--- config.mk ---
export PLATFORM = ihp-sg13g2
export DESIGN_NAME = debug_dump_tx
export DESIGN_NICKNAME = d
export VERILOG_FILES = /design/src/rtl/debug_dump_tx_pkg.sv /design/src/rtl/debug_dump_tx.sv
export SDC_FILE = /design/constraint.sdc
export NUM_CORES = 2
export LEC_CHECK = 0
export BUFFER_PORTS_ARGS = -buffer_cell sg13g2_buf_2
export CORE_UTILIZATION = 46
export DETAILED_ROUTE_END_ITERATION = 6
export PLACE_DENSITY = 0.7
export RECOVER_POWER = 50
export SKIP_CTS_REPAIR_TIMING = 1
export SLEW_MARGIN = 15
export SYNTH_ARGS = -nofsm -noshare
export SYNTH_HDL_FRONTEND = slang
export SYNTH_SLANG_ARGS = --single-unit
--- constraint.sdc ---
create_clock -name i_clk -period 2.1 [get_ports i_clk]
set_input_delay 0 -clock i_clk [delete_from_list [all_inputs] [get_ports i_clk]]
set_output_delay 0 -clock i_clk [all_outputs]
set_load 0.01 [all_outputs]
--- src/rtl/debug_dump_tx_pkg.sv ---
// ============================================================================
// debug_dump_tx_pkg
//   Shared definitions for the debug-dump frame serializer: frame sync nibble,
//   debug source identifiers (same codes as the debug command set), FSM state
//   encoding and a small helper that builds the header byte.
// ============================================================================
package debug_dump_tx_pkg;

    // Upper nibble of every frame header byte.
    localparam logic [3:0] FRAME_SYNC = 4'hA;

    // Debug source tags. The values line up with the debug command codes so
    // the controller can forward its command code straight into i_src_id.
    typedef enum logic [3:0] {
        SRC_NONE   = 4'd0,
        SRC_REGS   = 4'd1,
        SRC_IF_ID  = 4'd2,
        SRC_ID_EX  = 4'd3,
        SRC_EX_MEM = 4'd4,
        SRC_MEM_WB = 4'd5,
        SRC_MEM    = 4'd6
    } src_id_e;

    // Frame serializer states, in transmit order.
    typedef enum logic [2:0] {
        ST_IDLE = 3'd0,
        ST_HDR  = 3'd1,
        ST_LEN  = 3'd2,
        ST_DATA = 3'd3,
        ST_CSUM = 3'd4
    } state_e;

    // Header byte: sync nibble on top, source tag in the low nibble.
    function automatic logic [7:0] header_byte(input logic [3:0] src);
        return {FRAME_SYNC, src};
    endfunction

endpackage

--- src/rtl/debug_dump_tx.sv ---
// ============================================================================
// debug_dump_tx
//   Frame serializer between the debug controller and the UART TX FIFO.
//   On i_start (in IDLE) a wide debug vector is captured and sent as:
//       header {4'hA, src} | length | payload bytes (LSB byte first) | checksum
//   The checksum is the XOR of the length byte and all payload bytes, which
//   makes it 8'h00 for an empty frame. One byte is pushed per cycle in which
//   the FIFO is not full; the FSM only advances on such cycles.
//
// Ports
//   i_clk        in   1          system clock, rising edge
//   i_reset_n    in   1          asynchronous active-low reset
//   i_start      in   1          1-cycle frame request, sampled only in IDLE
//   i_src_id     in   4          source tag for the header low nibble
//   i_payload    in   MAX_BITS   snapshot data, byte k = i_payload[8k +: 8]
//   i_num_bytes  in   LEN_W      payload byte count (clamped to MAX_BYTES)
//   i_abort      in   1          cancel the frame in progress
//   i_tx_full    in   1          UART TX FIFO full
//   o_tx_write   out  1          FIFO write strobe (combinational on i_tx_full)
//   o_tx_data    out  8          byte presented with o_tx_write
//   o_busy       out  1          high from capture until frame end
//   o_done       out  1          1-cycle pulse after the checksum byte
// ============================================================================
module debug_dump_tx
    import debug_dump_tx_pkg::*;
#(
    parameter int MAX_BITS  = 1024,
    parameter int MAX_BYTES = MAX_BITS / 8,
    parameter int LEN_W     = $clog2(MAX_BYTES + 1)
) (
    input  logic                i_clk,
    input  logic                i_reset_n,
    input  logic                i_start,
    input  logic [3:0]          i_src_id,
    input  logic [MAX_BITS-1:0] i_payload,
    input  logic [LEN_W-1:0]    i_num_bytes,
    input  logic                i_abort,
    input  logic                i_tx_full,
    output logic                o_tx_write,
    output logic [7:0]          o_tx_data,
    output logic                o_busy,
    output logic                o_done
);

    // Byte index width within the snapshot, and the matching bit index width
    // for the indexed part-select.
    localparam int BIDX_W = (MAX_BYTES > 1) ? $clog2(MAX_BYTES) : 1;
    localparam int IDX_W  = BIDX_W + 3;

    localparam logic [LEN_W-1:0] MAX_LEN = LEN_W'(MAX_BYTES);
    localparam logic [LEN_W-1:0] ONE     = LEN_W'(1);

    state_e              state;
    logic [MAX_BITS-1:0] snap;
    logic [LEN_W-1:0]    len;
    logic [LEN_W-1:0]    cnt;
    logic [3:0]          src;
    logic [7:0]          csum;

    logic [LEN_W-1:0]    len_clamped;
    logic [7:0]          len_byte;
    logic [IDX_W-1:0]    bit_idx;
    logic [7:0]          data_byte;
    logic                last_data;

    // ------------------------------------------------------------------
    // Datapath helpers
    // ------------------------------------------------------------------
    assign len_clamped = (i_num_bytes > MAX_LEN) ? MAX_LEN : i_num_bytes;
    assign len_byte    = 8'(len);

    // Byte select straight out of the snapshot register; cnt never exceeds
    // MAX_BYTES-1 while in DATA, so its low BIDX_W bits are the full index.
    assign bit_idx   = {cnt[BIDX_W-1:0], 3'b000};
    assign data_byte = snap[bit_idx +: 8];
    assign last_data = (cnt == (len - ONE));

    // A byte leaves on any active-state cycle the FIFO can take it, unless
    // the frame is being aborted this very cycle.
    assign o_tx_write = (state != ST_IDLE) && !i_tx_full && !i_abort;

    // Byte on the bus depends only on registered state, so it holds steady
    // through any number of stalled cycles.
    // NOTE: every output of a combinational block gets a default assignment
    // before the case so that no path leaves it unassigned and infers a latch.
    always_comb begin
        o_tx_data = 8'h00;
        case (state)
            ST_HDR:  o_tx_data = header_byte(src);
            ST_LEN:  o_tx_data = len_byte;
            ST_DATA: o_tx_data = data_byte;
            ST_CSUM: o_tx_data = csum;
            default: o_tx_data = 8'h00;
        endcase
    end

    // ------------------------------------------------------------------
    // Frame FSM
    // ------------------------------------------------------------------
    // NOTE: state is updated with non-blocking assignments so every register
    // samples pre-edge values regardless of statement order in the block.
    always_ff @(posedge i_clk or negedge i_reset_n) begin
        if (!i_reset_n) begin
            state  <= ST_IDLE;
            // NOTE: the snapshot store is wide but is still cleared on reset,
            // so no stale debug data can ever be observed after a reset.
            snap   <= '0;
            len    <= '0;
            cnt    <= '0;
            src    <= 4'h0;
            csum   <= 8'h00;
            o_busy <= 1'b0;
            o_done <= 1'b0;
        end else begin
            o_done <= 1'b0;

            case (state)
                ST_IDLE: begin
                    if (i_start) begin
                        snap   <= i_payload;
                        len    <= len_clamped;
                        src    <= i_src_id;
                        cnt    <= '0;
                        csum   <= 8'h00;
                        o_busy <= 1'b1;
                        state  <= ST_HDR;
                    end
                end

                ST_HDR, ST_LEN, ST_DATA, ST_CSUM: begin
                    if (i_abort) begin
                        // Bytes already in the FIFO stay there; no o_done.
                        o_busy <= 1'b0;
                        state  <= ST_IDLE;
                    end else if (o_tx_write) begin
                        case (state)
                            ST_HDR: begin
                                state <= ST_LEN;
                            end
                            ST_LEN: begin
                                csum  <= csum ^ len_byte;
                                state <= (len == '0) ? ST_CSUM : ST_DATA;
                            end
                            ST_DATA: begin
                                csum <= csum ^ data_byte;
                                cnt  <= cnt + ONE;
                                if (last_data) begin
                                    state <= ST_CSUM;
                                end
                            end
                            default: begin
                                // Checksum byte written: frame complete.
                                o_busy <= 1'b0;
                                o_done <= 1'b1;
                                state  <= ST_IDLE;
                            end
                        endcase
                    end
                end

                default: begin
                    // Unreachable encodings recover to IDLE.
                    o_busy <= 1'b0;
                    state  <= ST_IDLE;
                end
            endcase
        end
    end

endmodule

==> results.md <==
- Crit path largest cell delay: 240 ps
- Unrepaired setup endpoints after global routing: true
- Sw power: 20.64 mW
- Slowest library cell on the worst path: dfrbpq_2
- Max-Slew Margin vs Limit: 0.8282
- Crit path cell chain: buf_4, buf_1, mux2_1, a221oi_1, or2_1, a22oi_1, nand2b_1, nand3_1, mux2_1, o21ai_1, buf_2
- Area grow syn2layout: 38.83%
- Sequential share of power: 0.513
- Crit Path Class: flop to primary output
- Io pins: 1052
- Die area: 232500 um^2
- Initial antenna violation count: 5
- Startpoint types: flop
- Leakage Power: 5805 nW
- # rows: 117
- Post-Syn Area: 91970 um^2
- # setup viols final: 8
- Register area share after synthesis: 0.5630
- Buffers on Ports: 1051
- Stages on worst setup path: 11
- Setup ws final: -279.6 ps
- Vias in the first global route: 36990
- Nets@finish: 6968
- Final ANT Viol Nets: 0
- Failing checks: negative hold slack, max-fanout violations, negative setup slack
- H-tree levels: 5
- Via count: 41530
- Most common cell after layout, fill and taps aside: mux2_1
- Synth warnings: 1
- Gate Count Post-Synth: 3298
- Vias/cell: 7.000
- Final GP Congestion: 0.6263
- R2r worst-path depth: 13
- Min Tclk post-route: 2380 ps
- Tap Cells: 0
- Routed wl Metal4: 23810 um
- Die width: 482.1 um
- Pins Over Slew Limit: 0
- Global-route wire length before repair: 339400 um
- Share of cells above drive strength 1: 0.2480
- Worst skew pair latency: 430 ps
- CTS tree: done
- Wl on Metal2: 153000 um
- Post-Route WL: 303600 um
- Placed insts: 4717
- Place WS: -60.85 ps
- Switching part of the total: 0.2332
- Initial Util: 0.4653
- Core area: 197600 um^2
- Max Cap Viol: 0
- Total clock sinks: 1057
- Clock network fraction of design power: 0.223
- Data arrival, critical path: 2380 ps
- Setup tns final: -1875 ps
- Syn nets: 4339
- Hold Path Cell Cnt: 2
- Gate power share: 0.264
- Period utilisation layout: 1.133
- DR WL Metal3: 125900 um
- HPWL Detailed: 210000 um
- Gr ovfl total: 0
- Syn avg cell area: 27.89 um^2
- Avg WL per Cell: 51.17 um
- Total CTS buffers: 182
- Worst Path Buf+Inv: 3
- Largest fanout on the critical path: 7
- Distinct cell type count after synthesis: 38
- Crit path max-delay family: buffers and inverters
- DRT Pass-1 Iters: 5
- Largest net degree at the start of global routing: 17
- Drt drc: 0
- Worst-Margin Slew: 430.7 ps
- Post-route insts no fill: 5933
- Worst hold slack: -192.1 ps
- Crit path top cell by count: mux2_1
- Worst-path clk slew: 30 ps
- Synth Flop Type: dfrbpq_1
- CTS root buf: buf_16
- Fmax: 420.2 MHz
- P_int: 67.87 mW
- Status: finished, violations left
- VDD IR max: 18.59 mV
- Min-Delay Path Class: input port to flop
- Iteration-0 DRC Markers: 3629
- Final Hold Fails: 59
- #FFs+latches synth: 1057
- Pwr dens: 693.3 nW/um^2
- Die H: 482.1 um
- Max-fanout violation count: 1
- Total Routing Usage GR: 0.1348
- Most frequent cells in the layout: mux2_1 (1131), buf_2 (1130), dfrbpq_1 (1054)
- Worst Setup End Kind: primary output
- Clock Skew: 21.65 ps
- WP data required: 2100 ps
- Clk buf depth: 4
==> final cells by class <==
type / count / area, um^2
antenna: 1 / 5.443
inverter: 18 / 108.9
fill: 8111 / 69960
sequential: 1057 / 51790
multi-input combinational: 1950 / 34810
clock buffer: 188 / 8528
timing repair buffer: 2718 / 32440
clock inverter: 1 / 5.443
==> state kept, by name, indices dropped and copies added, names as in the netlist <==
| register | count |
|---|---|
| cnt | 8 |
| csum | 8 |
| len | 8 |
| o_busy | 1 |
| o_done | 1 |
| snap | 1024 |
| src | 4 |
| state | 3 |
==> per-layer routing <==
metal   up-vias  track usage  part of all wire
Metal1    18630            -                 -
Metal2    20740       0.3094              0.50
Metal3     2118       0.2286              0.41
Metal4       39     0.005962             0.078
Metal5        -     0.001731            0.0027
==> final timing paths <==
path                                        from                     to  slack, ps
setup / recovery              cnt[2]$_DFFE_PN0P_           o_tx_data[6]       -280
setup reg to reg              cnt[2]$_DFFE_PN0P_    csum[6]$_DFFE_PN0P_         20
hold reg to reg            snap[602]$_DFFE_PN0P_  snap[602]$_DFFE_PN0P_        310
max in group asynchronous              i_reset_n  snap[267]$_DFFE_PN0P_        610
min in group asynchronous              i_reset_n  snap[601]$_DFFE_PN0P_        230
hold / removal                    i_payload[316]  snap[316]$_DFFE_PN0P_       -190
==> metrics by stage <==
step	utilization	hold WS (ps)	area (um^2)	power [mW]
floorplan	-	95.57	91970	59.65
global placement	0.5161	174.1	102000	65.79
detailed placement	0.5162	173.0	102000	66.06
CTS	0.5594	-353.3	110600	85.54
global route	0.6460	-273.4	127700	91.04
finish	0.6460	-192.1	127700	88.52
==> power by group through the flow <==
stage / registers [mW] / logic, mW / clock network, mW
after floorplan: 43.3 / 16.3 / 0
after global placement: 45.1 / 20.7 / 0
after detailed placement: 45.1 / 20.9 / 0
after CTS: 45.0 / 21.1 / 19.4
after global routing: 46.0 / 24.6 / 20.4
final: 45.4 / 23.4 / 19.7
==> logic make-up after synthesis <==
kind of cell    synth area share
xor+xnor                0.001263
flops                     0.5630
compound gates           0.02819
buf+inv                  0.05940
simple gates             0.03283
mux                       0.3153
==> synthesized netlist by cell type (all sizes together), types with 30 or more instances <==
library cell | number | area, um^2
mux2 | 1134 | 20580
nor2b | 30 | 279.4
a22oi | 52 | 564.1
nand3 | 34 | 308.4
dfrbpq | 1057 | 51780
a221oi | 39 | 566.1
and2 | 30 | 272.2
a21oi | 56 | 513.5
mux4 | 221 | 8421
nand2b | 55 | 504.4
buf | 273 | 5362
nor2 | 70 | 522.5
o21ai | 85 | 771.1
nand2 | 64 | 468.1
No activity file was read; power rests on OpenSTA's default activity.
